File: src/rtl/lcd_pkg.sv
// Shared types and constants for the HD44780-style LCD bus receiver.
package lcd_pkg;

  typedef enum logic [1:0] {
    INIT8 = 2'd0,
    HI    = 2'd1,
    LO    = 2'd2
  } lcd_rx_state_t;

  localparam logic [7:0] CMD_CLEAR      = 8'h01;
  localparam logic [7:0] CMD_HOME       = 8'h02;
  localparam logic [7:0] CMD_HOME_MASK  = 8'hFE;
  localparam logic [7:0] CMD_ENTRY_MASK = 8'hFC;
  localparam logic [7:0] CMD_ENTRY      = 8'h04;
  localparam logic [7:0] CMD_SETDD      = 8'h80;

  localparam logic [6:0] ADDR_L1_END   = 7'h27;
  localparam logic [6:0] ADDR_L2_START = 7'h40;
  localparam logic [6:0] ADDR_L2_END   = 7'h67;

  // DDRAM address step on the two-line map; off-map addresses wrap plainly.
  function automatic logic [6:0] lcd_addr_step(input logic [6:0] addr, input logic inc);
    logic [6:0] nxt;
    if (inc) begin
      if (addr == ADDR_L1_END)      nxt = ADDR_L2_START;
      else if (addr == ADDR_L2_END) nxt = 7'h00;
      else                          nxt = addr + 7'd1;
    end else begin
      if (addr == ADDR_L2_START)    nxt = ADDR_L1_END;
      else if (addr == 7'h00)       nxt = ADDR_L2_END;
      else                          nxt = addr - 7'd1;
    end
    return nxt;
  endfunction

endpackage

File: src/rtl/lcd_in_sync.sv
// Multi-stage synchroniser for the LCD pins plus an E falling-edge detector.
module lcd_in_sync #(
  parameter int SYNC_STAGES = 2
) (
  input  logic       clk,
  input  logic       rst_n,
  input  logic [3:0] i_data,
  input  logic       i_e,
  input  logic       i_rs,
  input  logic       i_rw,
  output logic       o_fall,
  output logic [3:0] o_data,
  output logic       o_rs,
  output logic       o_rw
);

  // Each stage carries {E, RS, RW, Data[3:0]} so all pins see equal latency.
  logic [6:0] r_sync [SYNC_STAGES];
  logic       r_prev_e;
  logic [6:0] w_last;

  assign w_last = r_sync[SYNC_STAGES-1];

  always_ff @(posedge clk or negedge rst_n) begin
    if (!rst_n) begin
      for (int i = 0; i < SYNC_STAGES; i++) r_sync[i] <= 7'h00;
      r_prev_e <= 1'b0;
    end else begin
      r_sync[0] <= {i_e, i_rs, i_rw, i_data};
      for (int i = 1; i < SYNC_STAGES; i++) r_sync[i] <= r_sync[i-1];
      r_prev_e <= w_last[6];
    end
  end

  assign o_fall = r_prev_e & ~w_last[6];
  assign o_rs   = w_last[5];
  assign o_rw   = w_last[4];
  assign o_data = w_last[3:0];

endmodule

File: src/rtl/lcd_bus_receiver.sv
// Listener for the 4-bit LCD bus: rebuilds command/data bytes, tracks the
// DDRAM address and entry mode, and flags protocol errors.
module lcd_bus_receiver
  import lcd_pkg::*;
#(
  parameter int SYNC_STAGES = 2,
  parameter int TIMEOUT_CYC = 50000,
  parameter int TO_W        = 16
) (
  input  logic       Clk,
  input  logic       Rst,
  input  logic [3:0] LCD_Data,
  input  logic       LCD_E,
  input  logic       LCD_RS,
  input  logic       LCD_RW,
  output logic       CmdValid,
  output logic [7:0] CmdByte,
  output logic       DataValid,
  output logic [7:0] DataByte,
  output logic [6:0] DataAddr,
  output logic       ClearPulse,
  output logic       Mode4Bit,
  output logic       ProtoErr
);

  localparam logic [TO_W-1:0] TO_LIMIT = TO_W'(TIMEOUT_CYC);

  logic          w_fall;
  logic [3:0]    w_data;
  logic          w_rs;
  logic          w_rw;
  logic          w_wr_edge;
  logic [7:0]    w_byte;
  logic [6:0]    w_addr_next;

  lcd_rx_state_t r_state;
  logic [3:0]    r_hi;
  logic          r_hi_rs;
  logic [TO_W-1:0] r_to_cnt;
  logic [6:0]    r_addr;
  logic          r_id;

  lcd_in_sync #(.SYNC_STAGES(SYNC_STAGES)) u_sync (
    .clk    (Clk),
    .rst_n  (Rst),
    .i_data (LCD_Data),
    .i_e    (LCD_E),
    .i_rs   (LCD_RS),
    .i_rw   (LCD_RW),
    .o_fall (w_fall),
    .o_data (w_data),
    .o_rs   (w_rs),
    .o_rw   (w_rw)
  );

  assign w_wr_edge   = w_fall & ~w_rw;
  assign w_byte      = {r_hi, w_data};
  assign w_addr_next = lcd_addr_step(r_addr, r_id);

  // CmdValid/DataValid/ClearPulse are one-cycle valid strobes with no ready:
  // the consumer must take CmdByte/DataByte/DataAddr in the strobe cycle.
  always_ff @(posedge Clk or negedge Rst) begin
    if (!Rst) begin
      r_state    <= INIT8;
      r_hi       <= 4'h0;
      r_hi_rs    <= 1'b0;
      r_to_cnt   <= '0;
      r_addr     <= 7'h00;
      r_id       <= 1'b1;
      CmdValid   <= 1'b0;
      CmdByte    <= 8'h00;
      DataValid  <= 1'b0;
      DataByte   <= 8'h00;
      DataAddr   <= 7'h00;
      ClearPulse <= 1'b0;
      Mode4Bit   <= 1'b0;
      ProtoErr   <= 1'b0;
    end else begin
      CmdValid   <= 1'b0;
      DataValid  <= 1'b0;
      ClearPulse <= 1'b0;
      case (r_state)
        INIT8: begin
          if (w_wr_edge) begin
            if (!w_rs && w_data == 4'h2) begin
              CmdValid <= 1'b1;
              CmdByte  <= 8'h20;
              Mode4Bit <= 1'b1;
              r_state  <= HI;
            end else if (!w_rs && w_data == 4'h3) begin
              CmdValid <= 1'b1;
              CmdByte  <= 8'h30;
            end else begin
              ProtoErr <= 1'b1;
            end
          end
        end
        HI: begin
          if (w_wr_edge) begin
            r_hi     <= w_data;
            r_hi_rs  <= w_rs;
            r_to_cnt <= '0;
            r_state  <= LO;
          end
        end
        LO: begin
          if (w_wr_edge) begin
            if (w_rs == r_hi_rs) begin
              r_state <= HI;
              if (!w_rs) begin
                CmdValid <= 1'b1;
                CmdByte  <= w_byte;
                if ((w_byte & CMD_SETDD) != 8'h00) begin
                  r_addr <= w_byte[6:0];
                end else if (w_byte == CMD_CLEAR) begin
                  r_addr     <= 7'h00;
                  r_id       <= 1'b1;
                  ClearPulse <= 1'b1;
                end else if ((w_byte & CMD_HOME_MASK) == CMD_HOME) begin
                  r_addr <= 7'h00;
                end else if ((w_byte & CMD_ENTRY_MASK) == CMD_ENTRY) begin
                  r_id <= w_byte[1];
                end
              end else begin
                DataValid <= 1'b1;
                DataByte  <= w_byte;
                DataAddr  <= r_addr;
                r_addr    <= w_addr_next;
              end
            end else begin
              // RS flipped mid-byte: resynchronise on this nibble as a new high half.
              ProtoErr <= 1'b1;
              r_hi     <= w_data;
              r_hi_rs  <= w_rs;
              r_to_cnt <= '0;
            end
          end else if (r_to_cnt == TO_LIMIT) begin
            ProtoErr <= 1'b1;
            r_state  <= HI;
          end else begin
            r_to_cnt <= r_to_cnt + 1'b1;
          end
        end
        default: r_state <= INIT8;
      endcase
    end
  end

endmodule

File: config.mk
export PLATFORM = asap7
export DESIGN_NAME = lcd_bus_receiver
export DESIGN_NICKNAME = d
export VERILOG_FILES = /design/src/rtl/lcd_pkg.sv /design/src/rtl/lcd_in_sync.sv /design/src/rtl/lcd_bus_receiver.sv
export SDC_FILE = /design/constraint.sdc
export NUM_CORES = 1
export LEC_CHECK = 0
export ABC_AREA = 1
export BUFFER_PORTS_ARGS = -buffer_cell BUFx3_ASAP7_75t_R
export CAP_MARGIN = 20
export CORE_AREA = 2 2 14.5 14.7
export CORNER = BC
export CTS_CLUSTER_SIZE = 28
export DETAILED_ROUTE_END_ITERATION = 8
export DIE_AREA = 0 0 16.5 16.7
export PLACE_DENSITY = 0.58
export SYNTH_ARGS = -nofsm -noshare
export SYNTH_HDL_FRONTEND = slang
export SYNTH_HIERARCHICAL = 1
export SYNTH_MINIMUM_KEEP_SIZE = 0
export SYNTH_SLANG_ARGS = --single-unit
File: constraint.sdc
# times in ps, capacitances in fF
create_clock -name Clk -period 191 [get_ports Clk]
set_input_delay 9.55 -clock Clk [delete_from_list [all_inputs] [get_ports Clk]]
set_output_delay 9.55 -clock Clk [all_outputs]
set_load 2 [all_outputs]
==> results.cfg, run 1 <==
[outcome]
status = finished clean

[timing]
holdWs_ps = 2.81
fin_crit_sh = 0.999
drv_slew = 0
final-setup-viol-count = 0
worst_slew_pin_slew_ps = 136
period_minus_slack_ps = 191
max_freq_mhz = 5240
grt_setup_unrepaired = yes
final.setup_skew_ps = 3.41
slew_headroom = 0.574
hold_viol_final = 0

[synthesis]
synth_seq_area_share = 0.458
yosysUniqueCellTypes = 37
synthTopCellsByArea = DFFASRHQNx1 (46%), NOR2x1 (8.4%), NAND2x1 (6.0%), INVx1 (5.6%), AO21x1 (5.1%)
ys.flop_type = DFFASRHQNx1
ys_ff_latch = 74
avgSynthCellArea_um2 = 0.139
synth_cells = 441
yosysTopAreaCell = DFFASRHQNx1
synth.top_cell.area_share = 0.458
async_reset_ff_frac = 1.00
syn_area_um2 = 61.2
ys_warn_count = 33

[placement]
place_hpwl_um = 867
gp_routability_congestion = 0.519
port_buffers = 36

[floorplanning]
die_width_um = 16.5
start_util = 0.397
coreArea_um2 = 154
pin_count = 37
die_h_um = 16.7
design.die.area_um2 = 276
rows = 46

[final_layout]
most-common-layout-cells = BUFx3 (92), INVx1 (78), DFFASRHQNx1 (74), TIEHIx1 (74), NOR2x1 (59)
drive_above_1_share = 0.322
nNetsFinal = 643
area_growth_syn_to_layout_pct = 28.2
fin_util = 0.509
antenna_cells = 0
final_common_cell = BUFx3

[critical_path]
crit_start = u_sync/w_last[6]$_DFF_PN0_
critPathCaptureType = flop
r2r-start = u_sync/w_last[6]$_DFF_PN0_
cp.arrival_ps = 226
rr_worst_depth = 11
path_class = reg2reg
reg2reg_slack_ps = 0.2
cp_data_required_time_ps = 226
cp-start-kind = flop
rr_endpoint = r_to_cnt[4]$_DFFE_PN0P_
worstPathMaxFanout = 7

[clock_tree]
cts_tree = done
clk_latency_ps = 48
worst_setup_hold_path_clk_slew_ps = 18
htree_levels = 3
numCtsBuffers = 9
clock-sinks = 74
cts.path.max_buffers = 2
cts_root_buf = BUFx4

[global_routing]
grt_pass1_wl_um = 1900
grt_usage = 0.0534
grt_max_degree = 40
grt_pass1_vias = 3985
overflow = 0

[route]
drt-initial-drc-count = 100
wl_m2_um = 460
via_count = 4069
m3_length_um = 597
firstDrtPassIters = 4
drc_errors = 0
drt-total-wl_um = 1160
routed-wl-m4_um = 76
viasPerCell = 5.57
wl_per_cell_um = 1.59
postRouteAntennaNets = 0

[pwr]
p_leak_nw = 42.6
p_per_area_nw_per_um2 = 24600
max-vdd-ir-drop_mv = 6.32

[run]
maxCapViolCount = 0

[worst_hold_path]
worstHoldPathType = in2async
## stage by stage
step,area [µm²],instances,setup TNS [ps],setup WS (ps),power (mW)
3_3_place_gp,72.9,675,0,2.82,1.42
5_1_grt,78.5,731,-60.5,-6.02,2.01
6_report,78.5,731,0,0.174,1.93
4_1_cts,78.2,731,0,0.600,1.95
2_1_floorplan,64.5,513,-69.1,-14.1,1.28
3_5_place_dp,72.9,675,0,0.323,1.42
## layer usage
metal,vias up,part of all wire,global-route usage
M1,1671,-,-
M2,2233,0.40,0.118
M3,139,0.51,0.109
M4,26,0.065,0.0144
M5,0,0.024,0.0179
M6,0,0,0
M7,-,0,0
## cells by family after synthesis
kind of cell,count (synthesis),synth area share
AO/OA/AOI/OAI,94,0.162
XOR/XNOR,11,0.0288
AND/OR/NAND/NOR,153,0.245
buffers and inverters,107,0.104
other,2,0.00143
flip-flops,74,0.458
## power breakdown
group          leakage, nW  switching (mW)  internal [mW]
sequential            7.83          0.0815          0.514
combinational         32.9           0.466          0.378
clock                 1.85           0.208          0.281
total                 42.6           0.755           1.17
## final cells by class
| class | count | area [µm²] |
|---|---|---|
| Clock inverter | 2 | 0.146 |
| Timing Repair Buffer | 130 | 11.2 |
| Clock buffer | 14 | 2.03 |
| Multi-Input combinational cell | 258 | 27.0 |
| Sequential cell | 74 | 28.1 |
| Fill cell | 852 | 75.8 |
| Inverter | 86 | 4.07 |
| Tie cell | 74 | 3.24 |
| Tap cell | 92 | 2.68 |
| Timing Repair inverter | 1 | 0.0875 |
## critical path, cell delays in order (launching register included)
cell and delay, ps:
DFFASRHQNx1 49, INVx4 9, NOR2x2 8, NAND2x2 12, INVx3 9, AO21x1 20
NAND2x2 12, AOI21x1 11, BUFx6f 18, INVx8 9, NAND2x1 8, NAND2x1 9
## cell usage after synthesis (all sizes together), types with 5 or more instances
cell type / instances
NAND2: 51
OA21: 12
AND3: 11
OAI21: 20
OAI22: 7
NOR2: 61
AOI21: 16
AND2: 10
BUF: 21
NAND3: 7
DFFASRHQN: 74
AO21: 37
OR4: 5
INV: 86
XOR2: 10
## how the worst max path moves through the flow
stage                     cells past startpoint  slack [ps]                       end
after floorplan                              12         -14  r_to_cnt[13]$_DFFE_PN0P_
after global placement                        9           3   r_to_cnt[1]$_DFFE_PN0P_
after detailed placement                     10         0.3  r_to_cnt[12]$_DFFE_PN0P_
after CTS                                    11         0.6   r_to_cnt[4]$_DFFE_PN0P_
after global routing                         11          -6   r_to_cnt[6]$_DFFE_PN0P_
final                                        11         0.2   r_to_cnt[4]$_DFFE_PN0P_
## registers in the layout, indices dropped and copies added (netlist names)
register,flops
ClearPulse,1
CmdByte,8
CmdValid,1
DataAddr,7
DataByte,8
DataValid,1
Mode4Bit,1
ProtoErr,1
r_addr,7
r_hi,4
r_hi_rs,1
r_id,1
r_state,2
r_to_cnt,16
u_sync/r_prev_e,1
u_sync/r_sync,7
u_sync/w_last,7
## timing repair
item,4_1_cts,5_1_grt
resized for setup,0,2
endpoints found under the hold margin,47,0
hold buffers,33,0
gates cloned,1,0
pin swaps,0,6
setup endpoints to repair,11,15
setup buffers,6,0
(Power assumes the default switching activity.)
==> run 2, diff against run 1 <==
--- a/config.mk
+++ b/config.mk
@@ -13,7 +13,7 @@
 export CTS_CLUSTER_SIZE = 28
 export DETAILED_ROUTE_END_ITERATION = 8
 export DIE_AREA = 0 0 16.5 16.7
-export PLACE_DENSITY = 0.58
+export PLACE_DENSITY = 0.55
 export SYNTH_ARGS = -nofsm -noshare
 export SYNTH_HDL_FRONTEND = slang
 export SYNTH_HIERARCHICAL = 1
==> constraint.sdc (replaced) <==
# times in ps, capacitances in fF
create_clock -name Clk -period 200 [get_ports Clk]
set_input_delay 10 -clock Clk [delete_from_list [all_inputs] [get_ports Clk]]
set_output_delay 10 -clock Clk [all_outputs]
set_load 2 [all_outputs]
==> run 2 against run 1 <==
Effect of this change:
- clock power fell by 20%
- clock skew fell by 0.25 ps
- setup slack improved by 5.8 ps
- critical path type unchanged
- critical endpoint is now r_to_cnt[6]$_DFFE_PN0P_
- largest cell class unchanged
==> results.cfg, run 2 (synthesized netlist as in run 1, its figures left out) <==
[floorplanning]
rows = 46
start_util = 0.397
die_width_um = 16.5
design.die.area_um2 = 276
coreArea_um2 = 154
die_h_um = 16.7
pin_count = 37

[clock_tree]
clk_latency_ps = 48
htree_levels = 3
worst_setup_hold_path_clk_slew_ps = 19
cts_root_buf = BUFx4
cts_tree = done
numCtsBuffers = 9
clock-sinks = 74
cts.path.max_buffers = 2

[route]
firstDrtPassIters = 4
postRouteAntennaNets = 0
wl_m2_um = 443
viasPerCell = 5.60
drt-initial-drc-count = 110
drc_errors = 0
drt-total-wl_um = 1110
routed-wl-m4_um = 67
m3_length_um = 571
wl_per_cell_um = 1.56
via_count = 3992

[final_layout]
final_common_cell = INVx1
fin_util = 0.495
nNetsFinal = 625
max_flop_register = r_to_cnt
most-common-layout-cells = INVx1 (77), DFFASRHQNx1 (74), TIEHIx1 (74), BUFx3 (74), NOR2x1 (59)
drive_above_1_share = 0.303
reg.largest.list = r_to_cnt (16), CmdByte (8), DataByte (8)
antenna_cells = 0
area_growth_syn_to_layout_pct = 24.7
largest_reg_flops = 16
nFillCells = 883

[pwr]
p_comb_frac = 0.458
p_sw_mw = 0.737
power_frac_clock = 0.222
p_sw_frac = 0.418
max-vdd-ir-drop_mv = 5.76
cell_internal_pwr_mw = 1.03
p_leak_nw = 40.2
p_per_area_nw_per_um2 = 23100
seq_power_share = 0.320

[outcome]
status = finished clean

[timing]
holdWs_ps = 3.55
grt_setup_unrepaired = yes
fin_crit_sh = 0.970
final-setup-viol-count = 0
slew_headroom = 0.688
hold_viol_final = 0
drv_slew = 0
period_minus_slack_ps = 194
setup_ws_ps = 5.97
final.setup_skew_ps = 3.16
worst_slew_pin_slew_ps = 99.9
max_freq_mhz = 5150

[global_routing]
grt_max_degree = 31
grt_pass1_vias = 3841
grt_usage = 0.0513
grt_pass1_wl_um = 1820
overflow = 0

[critical_path]
slowest_delay_ps = 49
critPathSlowestCell = DFFASRHQNx1
path_class = reg2reg
cpLargestDelayFamily = simple AND/OR/NAND/NOR gates
cp.arrival_ps = 230
crit_chain = INVx4 -> NOR2x2 -> NAND2x2 -> INVx3 -> AO21x1 -> NAND2x2 -> AOI21x1 -> BUFx6f -> INVx8 -> NAND2x1 -> NAND2x1
cp_data_required_time_ps = 236
cp-start-kind = flop
critPathCaptureType = flop
critical_path_buf_inv_count = 4
reg2reg_slack_ps = 6
worstPathMaxFanout = 7

[placement]
place_hpwl_um = 840
port_buffers = 36
pre_cts_slack_ps = 7.94
gp_routability_congestion = 0.554

[run]
maxCapViolCount = 0

[worst_hold_path]
worstHoldPathType = in2async
==> run 2: final cells by class <==
| cell class | count | area [µm²] | share of cell area |
|---|---|---|---|
| inverters | 86 | 4.08 | 0.0535 |
| repair inverters | 1 | 0.0875 | 0.00115 |
| multi-input cells | 258 | 26.8 | 0.351 |
| clock buffers | 11 | 1.33 | 0.0174 |
| well taps | 92 | 2.68 | 0.0351 |
| tie cells | 74 | 3.24 | 0.0424 |
| repair buffers | 112 | 9.68 | 0.127 |
| flip-flops and latches | 74 | 28.1 | 0.367 |
| clock inverters | 5 | 0.423 | 0.00554 |
==> run 2: worst paths after layout <==
kind                                              from                    endpoint  cells past startpoint
setup / recovery            u_sync/w_last[6]$_DFF_PN0_     r_to_cnt[6]$_DFFE_PN0P_                     11
hold / removal                                     Rst          CmdValid$_DFF_PN0_                      5
setup reg to reg            u_sync/w_last[6]$_DFF_PN0_     r_to_cnt[6]$_DFFE_PN0P_                     11
hold reg to reg            u_sync/r_sync[13]$_DFF_PN0_  u_sync/w_last[6]$_DFF_PN0_                      1
max in group asynchronous                          Rst            r_id$_DFFE_PN1P_                      5
min in group Clk                           LCD_Data[1]  u_sync/r_sync[8]$_DFF_PN0_                      5
==> run 2: stage by stage <==
stage	area (µm²)	power, mW	TNS, ps	cells
3_5_place_dp	71.5	1.34	0	659
6_report	76.3	1.76	0	713
2_1_floorplan	64.4	1.23	-15.1	513
4_1_cts	75.6	1.75	0	707
5_1_grt	76.3	1.84	-8.03	713
3_3_place_gp	71.5	1.34	0	659
==> run 2: what timing repair did <==
item / in CTS / in global routing
hold endpoints to repair: 37 / 0
gates resized for setup: 0 / 2
setup buffers: 0 / 5
endpoints found under the setup margin: 0 / 20
hold buffers: 32 / 0
==> run 2: power by group through the flow <==
| stage | combinational, mW | sequential [mW] | clock [mW] |
|---|---|---|---|
| 5_1_grt | 0.850 | 0.571 | 0.419 |
| 3_5_place_dp | 0.766 | 0.578 | 0 |
| 4_1_cts | 0.782 | 0.567 | 0.399 |
| 3_3_place_gp | 0.763 | 0.577 | 0 |
| 2_1_floorplan | 0.668 | 0.558 | 0 |
| 6_report | 0.807 | 0.565 | 0.391 |
==> run 2: worst register-to-register path: cells and delay by family, from the launching register on <==
kind,cells,stage delay (ps)
simple gates,5,52
buf+inv,4,46
compound gates,2,34
flops,1,49
==> run 2: layer usage <==
metal  track usage  vias to the layer above  part of all wire
M3           0.106                      118              0.51
M1               -                     1637                 -
M6               0                        0                 0
M7               0                        -                 0
M2           0.111                     2204              0.40
M5          0.0196                        0             0.030
M4          0.0131                       33             0.060
